### src/rtl/csa_word_sequencer.sv
// Multi-byte add/subtract sequencer: one 8-bit conditional-sum adder is reused
// byte by byte, least-significant first, with the carry chained through a register.

module conditional_sum_adder (
    input  logic [7:0] x,
    input  logic [7:0] y,
    input  logic       c0,
    output logic [7:0] s,
    output logic       cout
);
    // [block][carry-in] pre-computed 2-bit sums and carries
    logic [3:0][1:0][1:0] blk_s;
    logic [3:0][1:0]      blk_c;
    logic [1:0][1:0][3:0] nib_s;
    logic [1:0][1:0]      nib_c;

    always_comb begin
        blk_s = '0;
        blk_c = '0;
        for (int i = 0; i < 4; i++) begin
            for (int k = 0; k < 2; k++) begin
                {blk_c[i][k], blk_s[i][k]} = 3'(x[2*i +: 2]) + 3'(y[2*i +: 2]) + 3'(k);
            end
        end
    end

    // Merge 2-bit blocks into nibbles, each still for both carry-in values
    always_comb begin
        nib_s = '0;
        nib_c = '0;
        for (int j = 0; j < 2; j++) begin
            for (int k = 0; k < 2; k++) begin
                nib_s[j][k] = {blk_c[2*j][k] ? blk_s[2*j+1][1] : blk_s[2*j+1][0],
                               blk_s[2*j][k]};
                nib_c[j][k] = blk_c[2*j][k] ? blk_c[2*j+1][1] : blk_c[2*j+1][0];
            end
        end
    end

    always_comb begin
        s    = {nib_c[0][c0] ? nib_s[1][1] : nib_s[1][0], nib_s[0][c0]};
        cout = nib_c[0][c0] ? nib_c[1][1] : nib_c[1][0];
    end
endmodule

module csa_word_sequencer #(
    parameter int unsigned NBYTES = 4
) (
    input  logic                  clk,
    input  logic                  rst,
    input  logic                  start_valid,
    output logic                  start_ready,
    input  logic [8*NBYTES-1:0]   a,
    input  logic [8*NBYTES-1:0]   b,
    input  logic                  cin,
    input  logic                  sub,
    output logic                  done_valid,
    input  logic                  done_ready,
    output logic [8*NBYTES-1:0]   sum,
    output logic                  cout,
    output logic                  ovf,
    output logic                  busy
);
    localparam int unsigned W = 8 * NBYTES;

    typedef enum logic [1:0] {IDLE, RUN, DONE} state_t;

    state_t         state_q, state_d;
    logic [W-1:0]   opa_q, opa_d;
    logic [W-1:0]   opb_q, opb_d;
    logic           carry_q, carry_d;
    logic [2:0]     idx_q, idx_d;
    logic [W-1:0]   sum_q, sum_d;
    logic           cout_q, cout_d;
    logic           ovf_q, ovf_d;

    logic [7:0]     add_x, add_y, add_s;
    logic           add_cout;

    assign add_x = opa_q[{idx_q, 3'b000} +: 8];
    assign add_y = opb_q[{idx_q, 3'b000} +: 8];

    conditional_sum_adder u_csa (
        .x    (add_x),
        .y    (add_y),
        .c0   (carry_q),
        .s    (add_s),
        .cout (add_cout)
    );

    always_ff @(posedge clk or posedge rst) begin
        if (rst) begin
            state_q <= IDLE;
            opa_q   <= '0;
            opb_q   <= '0;
            carry_q <= 1'b0;
            idx_q   <= '0;
            sum_q   <= '0;
            cout_q  <= 1'b0;
            ovf_q   <= 1'b0;
        end else begin
            state_q <= state_d;
            opa_q   <= opa_d;
            opb_q   <= opb_d;
            carry_q <= carry_d;
            idx_q   <= idx_d;
            sum_q   <= sum_d;
            cout_q  <= cout_d;
            ovf_q   <= ovf_d;
        end
    end

    // Subtraction is folded into the accept: B is inverted and the carry forced to 1
    always_comb begin
        state_d = state_q;
        opa_d   = opa_q;
        opb_d   = opb_q;
        carry_d = carry_q;
        idx_d   = idx_q;
        sum_d   = sum_q;
        cout_d  = cout_q;
        ovf_d   = ovf_q;
        case (state_q)
            IDLE: begin
                if (start_valid) begin
                    opa_d   = a;
                    opb_d   = sub ? ~b : b;
                    carry_d = sub ? 1'b1 : cin;
                    idx_d   = '0;
                    sum_d   = '0;
                    state_d = RUN;
                end
            end
            RUN: begin
                sum_d[{idx_q, 3'b000} +: 8] = add_s;
                carry_d = add_cout;
                idx_d   = idx_q + 3'd1;
                if (idx_q == 3'(NBYTES - 1)) begin
                    cout_d  = add_cout;
                    ovf_d   = (opa_q[W-1] == opb_q[W-1]) && (add_s[7] != opa_q[W-1]);
                    state_d = DONE;
                end
            end
            DONE: begin
                if (done_ready) begin
                    state_d = IDLE;
                end
            end
            default: state_d = IDLE;
        endcase
    end

    always_comb begin
        start_ready = (state_q == IDLE);
        busy        = (state_q == RUN);
        done_valid  = (state_q == DONE);
        sum         = sum_q;
        cout        = cout_q;
        ovf         = ovf_q;
    end
endmodule
### config.mk
export PLATFORM = ihp-sg13g2
export DESIGN_NAME = csa_word_sequencer
export DESIGN_NICKNAME = d
export VERILOG_FILES = /design/src/rtl/csa_word_sequencer.sv
export SDC_FILE = /design/constraint.sdc
export NUM_CORES = 1
export LEC_CHECK = 0
export BUFFER_PORTS_ARGS = -buffer_cell sg13g2_buf_2
export CAP_MARGIN = 20
export CORE_MARGIN = 22
export CORE_UTILIZATION = 50
export CTS_CLUSTER_DIAMETER = 150
export DETAILED_ROUTE_END_ITERATION = 8
export PLACE_DENSITY_LB_ADDON = 0.3
export SETUP_SLACK_MARGIN = 0.5
export SLEW_MARGIN = 10
export SYNTH_ARGS = -nofsm -noshare
export SYNTH_HDL_FRONTEND = slang
export SYNTH_SLANG_ARGS = --single-unit
### constraint.sdc
create_clock -name clk -period 5.9 [get_ports clk]
set_input_delay 0.885 -clock clk [delete_from_list [all_inputs] [get_ports clk]]
set_output_delay 0.885 -clock clk [all_outputs]
set_load 0.02 [all_outputs]
### ihp-sg13g2_excerpts/config.mk
# Excerpt of ihp-sg13g2/config.mk
# The design's config.mk overrides what is set with ?=.
export DONT_USE_CELLS += \
sg13g2_lgcp_1 \
sg13g2_sighold \
sg13g2_slgcp_1 \
sg13g2_dfrbp_2
export MIN_ROUTING_LAYER    ?= Metal2
export MAX_ROUTING_LAYER    ?= Metal5
### ihp-sg13g2_excerpts/tech.lef
# Excerpt of ihp-sg13g2/lef/sg13g2_tech.lef
LAYER Metal1
  TYPE ROUTING ;
  DIRECTION HORIZONTAL ;
  PITCH 0.42 ;
  WIDTH 0.16 ;
END Metal1
LAYER Metal2
  TYPE ROUTING ;
  DIRECTION VERTICAL ;
  PITCH 0.48 ;
  WIDTH 0.20 ;
END Metal2
LAYER Metal3
  TYPE ROUTING ;
  DIRECTION HORIZONTAL ;
  PITCH 0.42 ;
  WIDTH 0.20 ;
END Metal3
LAYER Metal4
  TYPE ROUTING ;
  DIRECTION VERTICAL ;
  PITCH 0.48 ;
  WIDTH 0.20 ;
END Metal4
LAYER Metal5
  TYPE ROUTING ;
  DIRECTION HORIZONTAL ;
  PITCH 0.42 ;
  WIDTH 0.20 ;
END Metal5
# Excerpt of ihp-sg13g2/lef/sg13g2_stdcell.lef
SITE CoreSite
  CLASS CORE ;
  SIZE 0.48 BY 3.78 ;
END CoreSite
### ihp-sg13g2_excerpts/setRC.tcl
# Excerpt of ihp-sg13g2/setRC.tcl
# Resistance in kohm and capacitance in pF, per um of wire. Final timing uses extracted values instead.
set_layer_rc -layer Metal2 -resistance 2.53519E-03 -capacitance 1.69121E-04
set_layer_rc -layer Metal3 -resistance 1.54329E-03 -capacitance 1.82832E-04
set_layer_rc -layer Metal4 -resistance 6.31424E-04 -capacitance 1.66454E-04
set_layer_rc -layer Metal5 -resistance 6.84051E-04 -capacitance 8.57431E-05
set_wire_rc -signal -resistance 2.07259E-03 -capacitance 1.73072E-04
set_wire_rc -clock -resistance 2.48603E-03 -capacitance 1.44812E-04
### ihp-sg13g2_excerpts/cells.lib
/* Parts of the Liberty data used for synthesis and timing (excerpt, values as in the source).
   Cells: for some kinds of gate, the type with the most total area after synthesis of run 1. Some
   cells of the worst setup path after layout of run 1 are included. Some of that path's arcs have
   their delay table, in full. Where several tables fit an arc's edges, the slowest sets its delay;
   tables that set no delay on this path are left out. The other tables are samples, cut to their
   first index points. Everything else is left out. */
/* ihp-sg13g2/lib/sg13g2_stdcell_typ_1p20V_25C.lib */
library (sg13g2_stdcell_typ_1p20V_25C) {
  delay_model : table_lookup;
  capacitive_load_unit (1,pf);
  leakage_power_unit : "1pW";
  time_unit : "1ns";
  voltage_unit : "1V";
  nom_temperature : 25;
  nom_voltage : 1.2;
  operating_conditions (sg13g2_stdcell_typ_1p20V_25C) {
    process : 1;
    temperature : 25;
    voltage : 1.2;
  }
  lu_table_template (TIMING_DELAY_7x7ds1) {
    variable_1 : input_net_transition;
    variable_2 : total_output_net_capacitance;
  }
  power_lut_template (passive_POWER_7x1ds1) {
    variable_1 : input_transition_time;
  }
  cell (sg13g2_dfrbpq_1) {
    area : 48.9888;
    cell_leakage_power : 510.516;
    pin (Q) {
      direction : "output";
      function : "IQ";
    }
    pin (CLK) {
      direction : "input";
      capacitance : 0.00276968;
      internal_power () {
        rise_power (passive_POWER_7x1ds1) {
          index_1 ("0.0186, 0.0966, 0.174");
          values ( \
            "0.0110468, 0.0106605, 0.0106869" \
          );
        }
      }
    }
    pin (D) {
      direction : "input";
      capacitance : 0.00141962;
    }
    pin (RESET_B) {
      direction : "input";
      capacitance : 0.00508666;
    }
    ff (IQ,IQN) {
      clear : "RESET_B'";
      clocked_on : "CLK";
      next_state : "D";
    }
  }
  cell (sg13g2_mux2_1) {
    area : 18.144;
    cell_leakage_power : 246.339;
    pin (X) {
      direction : "output";
      function : "(!S*A0)+(S*A1)";
    }
    pin (A0) {
      direction : "input";
      capacitance : 0.00278055;
    }
    pin (A1) {
      direction : "input";
      capacitance : 0.00288461;
    }
    pin (S) {
      direction : "input";
      capacitance : 0.00505031;
    }
  }
  cell (sg13g2_mux4_1) {
    area : 38.1024;
    pin (X) {
      direction : "output";
      function : "(A0*(!S0*!S1))+(A1*(S0*!S1))+(A2*(!S0*S1))+(A3*(S0*S1))";
      timing () {
        related_pin : "S1";
        timing_sense : positive_unate;
        timing_type : combinational;
        when : "(!A1 * A3 * S0)";
        cell_rise (TIMING_DELAY_7x7ds1) {
          index_1 ("0.0186, 0.0966, 0.174, 0.3294, 0.6408, 1.263, 2.5074");
          index_2 ("0.001, 0.0234, 0.039, 0.0648, 0.108, 0.18, 0.3");
          values ( \
            "0.0714862, 0.151422, 0.196118, 0.268271, 0.388302, 0.58796, 0.920707", \
            "0.103251, 0.183296, 0.228265, 0.300632, 0.420646, 0.62035, 0.952918", \
            "0.123719, 0.20492, 0.25008, 0.322731, 0.442776, 0.642655, 0.975288", \
            "0.151927, 0.23645, 0.281738, 0.354364, 0.474943, 0.674875, 1.00739", \
            "0.190877, 0.283406, 0.328524, 0.401289, 0.521714, 0.72145, 1.05466", \
            "0.242441, 0.349965, 0.397112, 0.470307, 0.589741, 0.790534, 1.12287", \
            "0.310828, 0.439547, 0.492397, 0.568034, 0.689024, 0.890243, 1.22302" \
          );
        }
      }
    }
    pin (A0) {
      direction : "input";
      capacitance : 0.0027824;
    }
    pin (A1) {
      direction : "input";
      capacitance : 0.00275974;
    }
    pin (A2) {
      direction : "input";
      capacitance : 0.00278105;
    }
    pin (A3) {
      direction : "input";
      capacitance : 0.00284281;
    }
    pin (S0) {
      direction : "input";
      capacitance : 0.00824878;
    }
    pin (S1) {
      direction : "input";
      capacitance : 0.00501805;
    }
  }
  cell (sg13g2_xnor2_1) {
    area : 14.5152;
    cell_leakage_power : 194.767;
    pin (Y) {
      direction : "output";
      function : "!(A^B)";
      timing () {
        related_pin : "B";
        timing_sense : non_unate;
        timing_type : combinational;
        cell_rise (TIMING_DELAY_7x7ds1) {
          index_1 ("0.0186, 0.0966, 0.174, 0.3294, 0.6408, 1.263, 2.5074");
          index_2 ("0.001, 0.0234, 0.039, 0.0648, 0.108, 0.18, 0.3");
          values ( \
            "0.04714, 0.18021, 0.270233, 0.418857, 0.667403, 1.08137, 1.77114", \
            "0.0754391, 0.216223, 0.306536, 0.455278, 0.70431, 1.11826, 1.80917", \
            "0.0931871, 0.250497, 0.341779, 0.490536, 0.739384, 1.15429, 1.84316", \
            "0.117208, 0.310498, 0.410206, 0.56315, 0.812356, 1.22616, 1.91621", \
            "0.149833, 0.402467, 0.524303, 0.697577, 0.959387, 1.37655, 2.06584", \
            "0.191337, 0.52849, 0.685582, 0.903255, 1.20989, 1.66133, 2.36013", \
            "0.243792, 0.692733, 0.905899, 1.19166, 1.58563, 2.13011, 2.91259" \
          );
        }
      }
    }
    pin (A) {
      direction : "input";
      capacitance : 0.00562179;
    }
    pin (B) {
      direction : "input";
      capacitance : 0.00508831;
    }
  }
}
The excerpt's cells in the synthesized netlist of run 1 --
Cells by type:
- dfrbpq_1 | count 104, area of all instances 5094.8 µm²
- mux2_1 | count 43, area of all instances 780.2 µm²
- xnor2_1 | count 51, area of all instances 740.3 µm²
- mux4_1 | count 13, area of all instances 495.3 µm²
- types not in the excerpt (24) | count 319, area of all instances 2748.7 µm²
- total | count 530, area of all instances 9859.4 µm²

Worst setup path after layout of run 1, arc by arc --
Extracted parasitics: loads include the wires, and delays are computed at the effective capacitance, not at the whole load.
Start of the path: path type register to register, launch clock arrival 0.2950 ns
Arcs:
- dfrbpq_1 | timing arc CLK to Q, edge in and out rise to rise, wire delay to the input 0.0000 ns, input transition 0.0298 ns, fanout 5, load capacitance 0.0233 pF, arc delay 0.2267 ns
- buf_1 | timing arc A to X, edge in and out rise to rise, wire delay to the input 0.0002 ns, input transition 0.1007 ns, fanout 8, load capacitance 0.0450 pF, arc delay 0.2104 ns
- buf_1 | timing arc A to X, edge in and out rise to rise, wire delay to the input 0.0006 ns, input transition 0.1882 ns, fanout 7, load capacitance 0.0562 pF, arc delay 0.2647 ns
- mux4_1 | timing arc S1 to X, edge in and out rise to rise, wire delay to the input 0.0011 ns, input transition 0.2336 ns, fanout 2, load capacitance 0.0195 pF, arc delay 0.2024 ns
- a21o_1 | timing arc B1 to X, edge in and out rise to rise, wire delay to the input 0.0006 ns, input transition 0.1008 ns, fanout 1, load capacitance 0.0047 pF, arc delay 0.0992 ns
- o21ai_1 | timing arc B1 to Y, edge in and out rise to fall, wire delay to the input 0.0000 ns, input transition 0.0355 ns, fanout 3, load capacitance 0.0171 pF, arc delay 0.1060 ns
- a221oi_1 | timing arc B2 to Y, edge in and out fall to rise, wire delay to the input 0.0002 ns, input transition 0.1201 ns, fanout 2, load capacitance 0.0137 pF, arc delay 0.2576 ns
- a221oi_1 | timing arc B2 to Y, edge in and out rise to fall, wire delay to the input 0.0003 ns, input transition 0.2322 ns, fanout 1, load capacitance 0.0046 pF, arc delay 0.1313 ns
- a221oi_1 | timing arc B1 to Y, edge in and out fall to rise, wire delay to the input 0.0000 ns, input transition 0.0947 ns, fanout 1, load capacitance 0.0059 pF, arc delay 0.1664 ns
- xnor2_1 | timing arc B to Y, edge in and out rise to rise, wire delay to the input 0.0000 ns, input transition 0.1404 ns, fanout 5, load capacitance 0.0264 pF, arc delay 0.2528 ns
- mux2_1 | timing arc S to X, edge in and out rise to fall, wire delay to the input 0.0002 ns, input transition 0.2442 ns, fanout 1, load capacitance 0.0040 pF, arc delay 0.2159 ns
- o21ai_1 | timing arc A2 to Y, edge in and out fall to rise, wire delay to the input 0.0000 ns, input transition 0.0376 ns, fanout 1, load capacitance 0.0026 pF, arc delay 0.0771 ns
At the end point: data arrival time 2.5086 ns, required time 6.0717 ns, path slack 3.5631 ns

==> results of run 1 <==
## synth_stat cells (all sizes together)
library cell	n
xor2	7
a21o	1
o21ai	72
nor4	1
and2	5
nor2	25
nand2	100
nand2b	11
or2	4
a22oi	2
inv	12
xnor2	51
buf	36
mux4	13
nand3	12
nor2b	5
a221oi	3
and3	3
a21oi	12
and4	1
mux2	43
nor3	7
dfrbpq	104
## final timing paths
path	startpoint	endpoint	slack, ps	cells after the start
worst max-delay path	idx_q[1]$_DFFE_PP0P_	ovf$_DFFE_PP0P_	3560	11
worst min-delay path	opb_q[23]$_DFFE_PP0P_	opb_q[23]$_DFFE_PP0P_	280	2
worst max register to register	idx_q[1]$_DFFE_PP0P_	ovf$_DFFE_PP0P_	3560	11
worst min register to register	opb_q[23]$_DFFE_PP0P_	opb_q[23]$_DFFE_PP0P_	280	2
max in group asynchronous	rst	opb_q[4]$_DFFE_PP0P_	3950	6
min in group asynchronous	rst	sum[15]$_DFFE_PP0P_	910	2
## routing by layer
metal | up-vias | global-route usage | routed length (um)
Metal1 | 2180 | - | -
Metal2 | 1860 | 0.183 | 9810
Metal3 | 56 | 0.124 | 8690
Metal4 | 0 | 0 | 288
Metal5 | - | 0 | 0
## cell type report
class / count / share of cell area
sequential: 104 / 0.437
inverter: 12 / 0.00561
clock inverter: 8 / 0.00374
multi-input combinational: 378 / 0.372
timing repair buffer: 161 / 0.117
clock buffer: 17 / 0.0643
## registers in the layout (all words and copies together), names as in the netlist
register,cells
carry_q,1
idx_q,3
cout,1
opb_q,32
state_q,2
opa_q,32
sum,32
ovf,1
## cell usage in the layout, fill, tap and decap left out, drive strengths merged, types with 5 or more instances in the layout
cell / count
buf: 178
dfrbpq: 104
nand2: 100
o21ai: 72
xnor2: 51
mux2: 43
nor2: 25
inv: 20
mux4: 13
a21oi: 12
nand3: 12
nand2b: 11
xor2: 7
nor3: 7
nor2b: 5
and2: 5
## report_power, final
group,internal (mW),total (mW),switching (mW)
clock network,0.410,0.610,0.200
logic,0.566,1.26,0.692
registers,1.39,1.54,0.147
## cell families after synthesis
group / count (synthesis)
simple gates: 174
flops: 104
compound gates: 90
xor+xnor: 58
mux: 56
buf+inv: 48
## worst min-delay path: cells and delay by family (launching register included)
kind,cells,cell delay (ps)
AOI/OAI and AO/OA,1,40
DFF,1,170
and+or+nand+nor,1,30
==> impl_metrics.csv, run 1 <==
group,metric,value,unit
synth,syn_area_per_cell,18.6,sq um
synth,synth_top_area_frac,0.517,
critical_path,worst-path-max-fanout,8,
timing,min_period,2340,ps
place,portBuffers,106,
final_layout,fin_area,11600,sq um
timing,hold_ws,284,ps
run,max-cap-violations,0,
timing,worst_pin_slew,534,ps
cts,postCtsSetupBuffers,0,
critical_path,path_delay_family,"compound AO/OA/AOI/OAI gates",
worst_hold_path,hold_class,"flop to flop",
synth,yosys.area.top_type,"dfrbpq_1",
final_layout,layout-drive-gt1-share,0.182,
timing,rsz0062_at_grt,"false",
floorplanning,die_y,184,um
final_layout,final_util,0.611,
synth,netlist_area,9860,sq um
route,drc,0,
cts,cts_sinks,104,
global_route,grtUsageTotal,0.0750,
place,place_congestion,0.549,
global_route,grt_pass1_vias,4438,
timing,hold_violations,0,
synth,ys_top_cells_by_area,"dfrbpq_1 (52%), mux2_1 (7.9%), xnor2_1 (7.5%)",
cts,cts_root_buffer,"buf_8",
route,viasPerCell,6.02,
synth,synth_xor_area_frac,0.0854,
timing,drv_fanout,1,
floorplanning,dieWidth,184,um
power,ir_worst_vdd,8.95,mV
synth,yosys.area_share.simple,0.140,
timing,clock-skew-final,12.2,ps
cts,clk_latency,300,ps
synth,yosysUniqueCellTypes,28,
final_layout,finalNonFillerCells,680,
synth,synth_comb_area_leader,"simple AND/OR/NAND/NOR gates",
final_layout,fill_cells,959,
timing,fin_crit_sh,0.396,
critical_path,cp_num_buf_inv,2,
route,ant_nets,0,
outcome,status,"finished, violations left",
synth,ys_warn_count,1,
critical_path,path_cells,"buf_1, buf_1, mux4_1, a21o_1, o21ai_1, a221oi_1, a221oi_1, a221oi_1, xnor2_1, mux2_1, o21ai_1",
place,dp_cells,655,
synth,synth_compound_area_frac,0.0852,
power,p_total,3.41,mW
synth,synth_seq_area_share,0.517,
outcome,violations,"fanout limit",
critical_path,crit_path_end_kind,"flop",
route,vias,4096,
timing,max_slew_margin,0.787,
critical_path,crit_path_max_incr_delay,260,ps
cts,post_cts_resized,0,
place,dp_hpwl,15.2,mm
critical_path,cp.arrival,2510,ps
power,power.density,293,nW/um^2
global_route,grt_max_degree,17,
timing,slew_violations,0,
place,postPlaceCellArea,10900,sq um
critical_path,start_kind,"flop",
floorplanning,ios,107,
synth,syn_nets,600,
floorplanning,rows,36,
place,detailedPlace.worstSlack,3480,ps
route,drt_wl_total,18.8,mm
cts,htreeDepth,4,
route,wire_per_inst,27.6,um
floorplanning,nWellTaps,0,
critical_path,crit_top_cell,"a221oi_1",
cts,clk_transition_reported_paths,30,ps
global_route,grt_first_pass_wirelength,29.0,mm
final_layout,ff_latch_area,5090,sq um
route,drt_iter0_drc,214,
final_layout,antenna_cells,0,
cts,numCtsBuffers,17,
final_layout,final_nets,744,
global_route,antenna_found_initial,0,
floorplanning,die-area,34000,sq um
route,dr.pass1.iters,4,
final_layout,multi_input_area,4330,sq um
cts,postCtsHoldBufs,0,
timing,setup_tns,0,ps
critical_path,worstPathRequired,6070,ps
critical_path,slowest_stage,"buf_1",
final_layout,area_delta_synth_final,18.1,%
floorplanning,initial_core_util,0.517,
synth,ys_ff_latch,104,
timing,max_freq,0.428,GHz
synth,synthCells,530,
synth,synthMuxAreaShare,0.129,
floorplanning,core_area,19100,sq um
timing,fin_ws,3560,ps
critical_path,critPathKind,"flop to flop",
cts,max-clock-path-buffers,2,
timing,final-setup-viol-count,0,
global_route,globalRoute.totalOverflow,0,
power,power.leakage,546,nW
cts,cts_tree,"built",
Note: power is estimated with default switching activity, not from simulation.
==> run 2, diff against run 1 <==
--- a/config.mk
+++ b/config.mk
@@ -5,6 +5,7 @@
 export SDC_FILE = /design/constraint.sdc
 export NUM_CORES = 1
 export LEC_CHECK = 0
+export ABC_AREA = 1
 export BUFFER_PORTS_ARGS = -buffer_cell sg13g2_buf_2
 export CAP_MARGIN = 20
 export CORE_MARGIN = 22
==> constraint.sdc (replaced) <==
create_clock -name clk -period 2.1 [get_ports clk]
set_input_delay 0.315 -clock clk [delete_from_list [all_inputs] [get_ports clk]]
set_output_delay 0.315 -clock clk [all_outputs]
set_load 0.02 [all_outputs]
==> run 2 against run 1 <==
The run still ends with fanout limit unresolved. Critical path depth is 8 higher. Clock skew is 0.78 ps lower. Combinational power grew to 2.8 times the previous value. Sequential share of layout area is 1.2 points higher. Global-route usage is 0.43 points higher. Register-to-register slack worse by 3200 ps. Worst hold slack worse by 130 ps. First-iteration DRC count is 15% lower. Wire length is 3.0% higher. Clock power is 72% higher. Core utilization is 0.37 points lower. Clock-buffer cell count stayed put. Largest cell class unchanged. Highest routed layer is now Metal5.
==> impl_metrics.csv, run 2 <==
group,metric,value,unit
final_layout,ff_latch_area,5100,sq um
timing,hold_violations,0,
critical_path,start_kind,"flop",
critical_path,path_cells,"nor2_2, buf_2, nand2_2, o21ai_1, nor2_1, nor2_2, a21o_1, nand3_1, nand2_2, nand2_2, nand2_2, nand2_2, nand2_2, nand2_2, nand2_2, nand2_2, o21ai_1, nand2_2, a21oi_2",
final_layout,final_common_cell,"buf_2",
critical_path,crit_path_max_incr_delay,220,ps
place,dp_hpwl,15.4,mm
route,drt_wl_total,19.4,mm
global_route,grt_pass1_vias,4482,
final_layout,layout-drive-gt1-share,0.273,
cts,cts_tree,"built",
timing,clock-skew-final,11.4,ps
critical_path,cp_num_buf_inv,1,
synth,synth_ff_type,"dfrbpq_1",
place,detailedPlace.worstSlack,121,ps
synth,synth_top_area_frac,0.539,
synth,yosysMostFrequentCell,"nand2_1",
final_layout,area_delta_synth_final,19.9,%
timing,fin_crit_sh,0.834,
cts,numCtsBuffers,17,
route,viasPerCell,5.71,
synth,synth_xor_area_frac,0.0583,
timing,setup_tns,0,ps
global_route,globalRoute.totalOverflow,0,
power,power.density,784,nW/um^2
synth,ys_ff_latch,104,
timing,slew_violations,0,
critical_path,slowest_stage,"dfrbpq_2",
critical_path,critPathKind,"flop to flop",
route,route.metal4.wl,582,um
timing,worst_pin_slew,529,ps
power,pwr-share-comb,0.402,
route,vias,4240,
critical_path,worst-path-max-fanout,5,
floorplanning,die_y,182,um
worst_hold_path,hold_class,"primary input to flop",
global_route,grtUsageTotal,0.0793,
place,place_congestion,0.539,
final_layout,fill_cells,1025,
synth,yosys.area_share.simple,0.183,
final_layout,multi_input_area,3860,sq um
floorplanning,ios,107,
final_layout,final_cell_mix,"buf_2 (121), nand2_1 (102), dfrbpq_1 (102)",
global_route,grt_first_pass_wirelength,29.6,mm
power,intPower,5.97,mW
synth,yosysUniqueCellTypes,31,
power,p_sw,2.91,mW
route,wl_metal3,8.79,mm
critical_path,worstPathRequired,2320,ps
synth,yosys.area.top_type,"dfrbpq_1",
cts,cts_root_buffer,"buf_4",
timing,max_slew_margin,0.789,
timing,drv_fanout,1,
outcome,violations,"fanout limit",
cts,cts_sinks,104,
floorplanning,initial_core_util,0.506,
cts,clk_transition_reported_paths,40,ps
outcome,status,"finished, violations left",
power,p_sw_frac,0.328,
critical_path,path_delay_family,"simple AND/OR/NAND/NOR gates",
timing,min_period,1750,ps
timing,fin_ws,349,ps
floorplanning,core_area,18700,sq um
route,wl_metal2,9.99,mm
timing,final-setup-viol-count,0,
synth,synthCells,547,
synth,syn_area_per_cell,17.3,sq um
critical_path,cp.arrival,1970,ps
synth,synth_comb_area_leader,"simple AND/OR/NAND/NOR gates",
cts,htreeDepth,4,
floorplanning,rows,36,
final_layout,final_nets,807,
route,dr.pass1.iters,4,
route,drc,0,
synth,ys_warn_count,1,
power,power.leakage,524,nW
route,drt_iter0_drc,182,
power,clock_power_share,0.118,
floorplanning,nWellTaps,0,
critical_path,crit_top_cell,"nand2_2",
power,ir_worst_vdd,11.2,mV
global_route,grt_max_degree,17,
synth,synthMuxAreaShare,0.0576,
cts,postCtsHoldBufs,0,
synth,syn_nets,617,
synth,netlist_area,9460,sq um
timing,rsz0062_at_grt,"true",
route,ant_nets,0,
final_layout,antenna_cells,0,
route,wire_per_inst,26.1,um
timing,max_freq,0.571,GHz
cts,max-clock-path-buffers,2,
floorplanning,die-area,33000,sq um
synth,ys_top_cells_by_area,"dfrbpq_1 (54%), nand2_1 (8.8%), o21ai_1 (7.1%)",
synth,synth_compound_area_frac,0.103,
synth,synth_common_cells,"nand2_1 (115), dfrbpq_1 (104), o21ai_1 (74), inv_1 (37), xnor2_1 (36)",
global_route,antenna_found_initial,0,
run,max-cap-violations,0,
floorplanning,dieWidth,182,um
place,portBuffers,106,
cts,clk_latency,350,ps
power,power_frac_seq,0.479,
synth,synth_seq_area_share,0.539,
critical_path,crit_path_end_kind,"flop",
run 2: changes by cell type after synthesis, sizes merged, moves of 8 or more:
| cell | previous run | this run |
|---|---|---|
| a22oi | 2 | 10 |
| buf | 36 | 25 |
| inv | 12 | 42 |
| mux2 | 43 | 30 |
| mux4 | 13 | 0 |
| nand2 | 100 | 139 |
| nand2b | 11 | 1 |
| xnor2 | 51 | 36 |
run 2: path summary, 6_finish.rpt:
path                                            from                    to  slack, ps  depth (start not counted)
worst max-delay path            idx_q[0]$_DFFE_PP0P_   carry_q$_DFFE_PP0P_        350                         19
worst min-delay path                            a[9]  opa_q[9]$_DFFE_PP0P_        160                          2
worst max register to register  idx_q[0]$_DFFE_PP0P_   carry_q$_DFFE_PP0P_        350                         19
worst min register to register   sum[28]$_DFFE_PP0P_   sum[28]$_DFFE_PP0P_        300                          2
max in group asynchronous                        rst   sum[27]$_DFFE_PP0P_       1250                          5
min in group asynchronous                        rst   sum[20]$_DFFE_PP0P_        230                          2
run 2: what timing repair did:
action / CTS / global route
endpoints found under the setup margin: 25 / 31
resized for setup: 18 / 13
pin swaps: 8 / 9
setup buffers: 24 / 10
run 2: cell type report:
class | instances | area share
inverter | 42 | 0.0224
multi-input combinational | 376 | 0.340
clock inverter | 8 | 0.00384
timing repair buffer | 196 | 0.149
clock buffer | 17 | 0.0346
sequential | 104 | 0.450
run 2: logic make-up (layout without fill, tap and decap cells):
logic type | Yosys count | after routing
buf+inv | 67 | 263
compound gates | 101 | 101
flops | 104 | 104
mux | 30 | 30
xor+xnor | 38 | 38
simple gates | 207 | 207
run 2: stage by stage:
stage	power, mW	instance area, sq um	instances	utilization	hold WS (ps)
2_1_floorplan	6.53	9460	547	-	265
3_3_place_gp	7.30	10500	684	0.563	278
3_5_place_dp	7.38	10500	684	0.563	283
4_1_cts	8.68	11200	733	0.601	142
5_1_grt	9.42	11300	743	0.607	110
6_report	8.89	11300	743	0.607	159
run 2: routing by layer:
layer	global-route usage	part of all wire
Metal2	0.193	0.52
Metal3	0.129	0.45
Metal4	0.00218	0.030
Metal5	0	0.00021
run 2: power groups by stage:
stage | clock network [mW] | registers, mW | logic [mW]
2_1_floorplan | 0 | 4.26 | 2.28
3_3_place_gp | 0 | 4.28 | 3.02
3_5_place_dp | 0 | 4.29 | 3.09
4_1_cts | 1.07 | 4.27 | 3.34
5_1_grt | 1.14 | 4.33 | 3.95
6_report | 1.05 | 4.26 | 3.58
run 2: worst register-to-register path: stages, from the launching register on:
cell and delay, ps:
dfrbpq_2 220, nor2_2 120, buf_2 120, nand2_2 50, o21ai_1 50, nor2_1 70, nor2_2 70, a21o_1 120
nand3_1 130, nand2_2 70, nand2_2 50, nand2_2 50, nand2_2 50, nand2_2 50, nand2_2 70, nand2_2 50
nand2_2 50, o21ai_1 90, nand2_2 90, a21oi_2 60
==> run 3, diff against run 2 <==
--- a/config.mk
+++ b/config.mk
@@ -5,7 +5,7 @@
 export SDC_FILE = /design/constraint.sdc
 export NUM_CORES = 1
 export LEC_CHECK = 0
-export ABC_AREA = 1
+export ABC_AREA = 0
 export BUFFER_PORTS_ARGS = -buffer_cell sg13g2_buf_2
 export CAP_MARGIN = 20
 export CORE_MARGIN = 22
==> constraint.sdc (replaced) <==
create_clock -name clk -period 1.8 [get_ports clk]
set_input_delay 0.27 -clock clk [delete_from_list [all_inputs] [get_ports clk]]
set_output_delay 0.27 -clock clk [all_outputs]
set_load 0.02 [all_outputs]
==> run 3 against run 2 <==
The run still ends with fanout limit unresolved. First-iteration DRC count down 2.2%. Non-clock buffer count up 17. Design area up 8.6%. Clock skew down 8.0 ps. Register-to-register slack worse by 340 ps. Core utilization up 3.9 points. Final cell count down 0.54%. Clock power up 98%. Highest routed layer unchanged.
==> impl_metrics.csv, run 3 (synthesized netlist as in run 1, its figures left out) <==
group,metric,value,unit
timing,rsz0062_at_grt,"true",
cts,numCtsBuffers,17,
critical_path,slowest_stage,"mux4_1",
global_route,antenna_found_initial,0,
critical_path,cp.arrival,1950,ps
floorplanning,die_y,184,um
floorplanning,dieWidth,184,um
timing,worst_pin_slew,230,ps
global_route,globalRoute.totalOverflow,0,
power,ir_worst_vdd,38.3,mV
power,p_total,12.3,mW
final_layout,final_common_cell,"buf_2",
place,portBuffers,106,
run,max-cap-violations,0,
cts,cts_sinks,104,
critical_path,path_cells,"mux4_1, buf_1, o21ai_1, o21ai_1, o21ai_1, a221oi_1, xnor2_1, mux2_1, o21ai_1",
worst_hold_path,hold_class,"primary input to flop",
timing,fin_ws,12.0,ps
timing,hold_ws,142,ps
critical_path,worst-path-max-fanout,6,
critical_path,worstPathRequired,1960,ps
cts,postCtsHoldBufs,0,
cts,clk_transition_reported_paths,30,ps
final_layout,area_delta_synth_final,24.9,%
timing,max_slew_margin,0.908,
timing,final-setup-viol-count,0,
cts,cts_tree,"built",
timing,slew_violations,0,
floorplanning,nWellTaps,0,
timing,hold_violations,0,
outcome,violations,"fanout limit",
outcome,status,"finished, violations left",
place,detailedPlace.worstSlack,-26.8,ps
final_layout,fill_cells,906,
global_route,grt_max_degree,17,
timing,clock-skew-final,3.48,ps
floorplanning,core_area,19100,sq um
global_route,grt_pass1_vias,4700,
place,dp_hpwl,15.9,mm
power,power.density,999,nW/um^2
place,place_congestion,0.540,
route,ant_nets,0,
timing,drv_fanout,1,
critical_path,crit_top_cell,"o21ai_1",
cts,cts_root_buffer,"buf_8",
final_layout,finalNonFillerCells,739,
cts,max-clock-path-buffers,2,
floorplanning,ios,107,
timing,max_freq,0.559,GHz
cts,clk_latency,290,ps
floorplanning,rows,36,
final_layout,final_cell_mix,"buf_2 (125), dfrbpq_1 (102), buf_1 (90)",
final_layout,final_nets,796,
final_layout,multi_input_area,4460,sq um
floorplanning,die-area,34000,sq um
route,drt_iter0_drc,178,
critical_path,crit_path_max_incr_delay,280,ps
floorplanning,initial_core_util,0.517,
timing,min_period,1790,ps
route,viasPerCell,5.99,
final_layout,ff_latch_area,5100,sq um
cts,htreeDepth,4,
route,drt_wl_total,20.6,mm
timing,fin_crit_sh,0.993,
critical_path,start_kind,"flop",
place,dp_cells,676,
global_route,grtUsageTotal,0.0810,
final_layout,layout-drive-gt1-share,0.253,
route,wire_per_inst,27.9,um
critical_path,crit_path_end_kind,"flop",
route,dr.pass1.iters,4,
final_layout,antenna_cells,0,
route,drc,0,
global_route,grt_first_pass_wirelength,31.4,mm
route,vias,4424,
critical_path,critPathKind,"flop to flop",
power,power.leakage,518,nW
[run 3: changes by cell type in the layout (fill, tap and decap cells not counted), sizes merged, moves of 10 or more]
cell,previous run,this run
mux2,30,43
buf,213,237
mux4,0,13
inv,50,20
xnor2,36,51
nand2,139,100
nand2b,1,11
[run 3: power breakdown]
group / internal [mW] / switching [mW] / total [mW]
combinational: 2.44 / 2.70 / 5.15
sequential: 4.57 / 0.508 / 5.08
clock: 1.39 / 0.693 / 2.08
[run 3: final cells by class]
cell class / instances / area share
Sequential cell: 104 / 0.414
Multi-Input combinational cell: 378 / 0.362
Timing Repair Buffer: 213 / 0.149
Clock buffer: 24 / 0.0650
Inverter: 12 / 0.00619
Clock inverter: 8 / 0.00354
[run 3: worst paths after layout]
| check | end | depth (start not counted) | slack (ps) | start |
|---|---|---|---|---|
| setup reg to reg | ovf$_DFFE_PP0P_ | 9 | 10 | idx_q[1]$_DFFE_PP0P_ |
| hold / removal | opa_q[5]$_DFFE_PP0P_ | 3 | 140 | a[5] |
| min in group asynchronous | opa_q[12]$_DFFE_PP0P_ | 2 | 210 | rst |
| hold reg to reg | sum[27]$_DFFE_PP0P_ | 2 | 290 | sum[27]$_DFFE_PP0P_ |
| setup / recovery | ovf$_DFFE_PP0P_ | 9 | 10 | idx_q[1]$_DFFE_PP0P_ |
| max in group asynchronous | sum[6]$_DFFE_PP0P_ | 4 | 1070 | rst |
[run 3: critical path, delay by kind of cell (launching register included)]
kind | cells | cell delay (ps)
flip-flops | 1 | 240
buffers and inverters | 1 | 90
AO/OA/AOI/OAI | 5 | 720
XOR/XNOR | 1 | 140
multiplexers | 2 | 470
[run 3: through the flow]
| step | cell area (sq um) | setup TNS [ps] | util |
|---|---|---|---|
| after CTS | 12100 | 0 | 0.636 |
| after floorplan | 9880 | 0 | - |
| after global routing | 12300 | -338 | 0.646 |
| after global placement | 11000 | 0 | 0.579 |
| after detailed placement | 11000 | -99.1 | 0.579 |
| final | 12300 | 0 | 0.646 |
[run 3: timing repair]
item / 4_1_cts / 5_1_grt
hold endpoints to repair: 0 / 0
endpoints found under the setup margin: 34 / 35
setup buffers: 22 / 9
pin swaps: 13 / 13
resized for setup: 16 / 32
[run 3: per-layer routing]
layer	global-route usage	routed length, um	vias up
Metal1	-	-	2289
Metal5	0	3	-
Metal4	0	662	2
Metal2	0.199	10400	2040
Metal3	0.132	9550	93
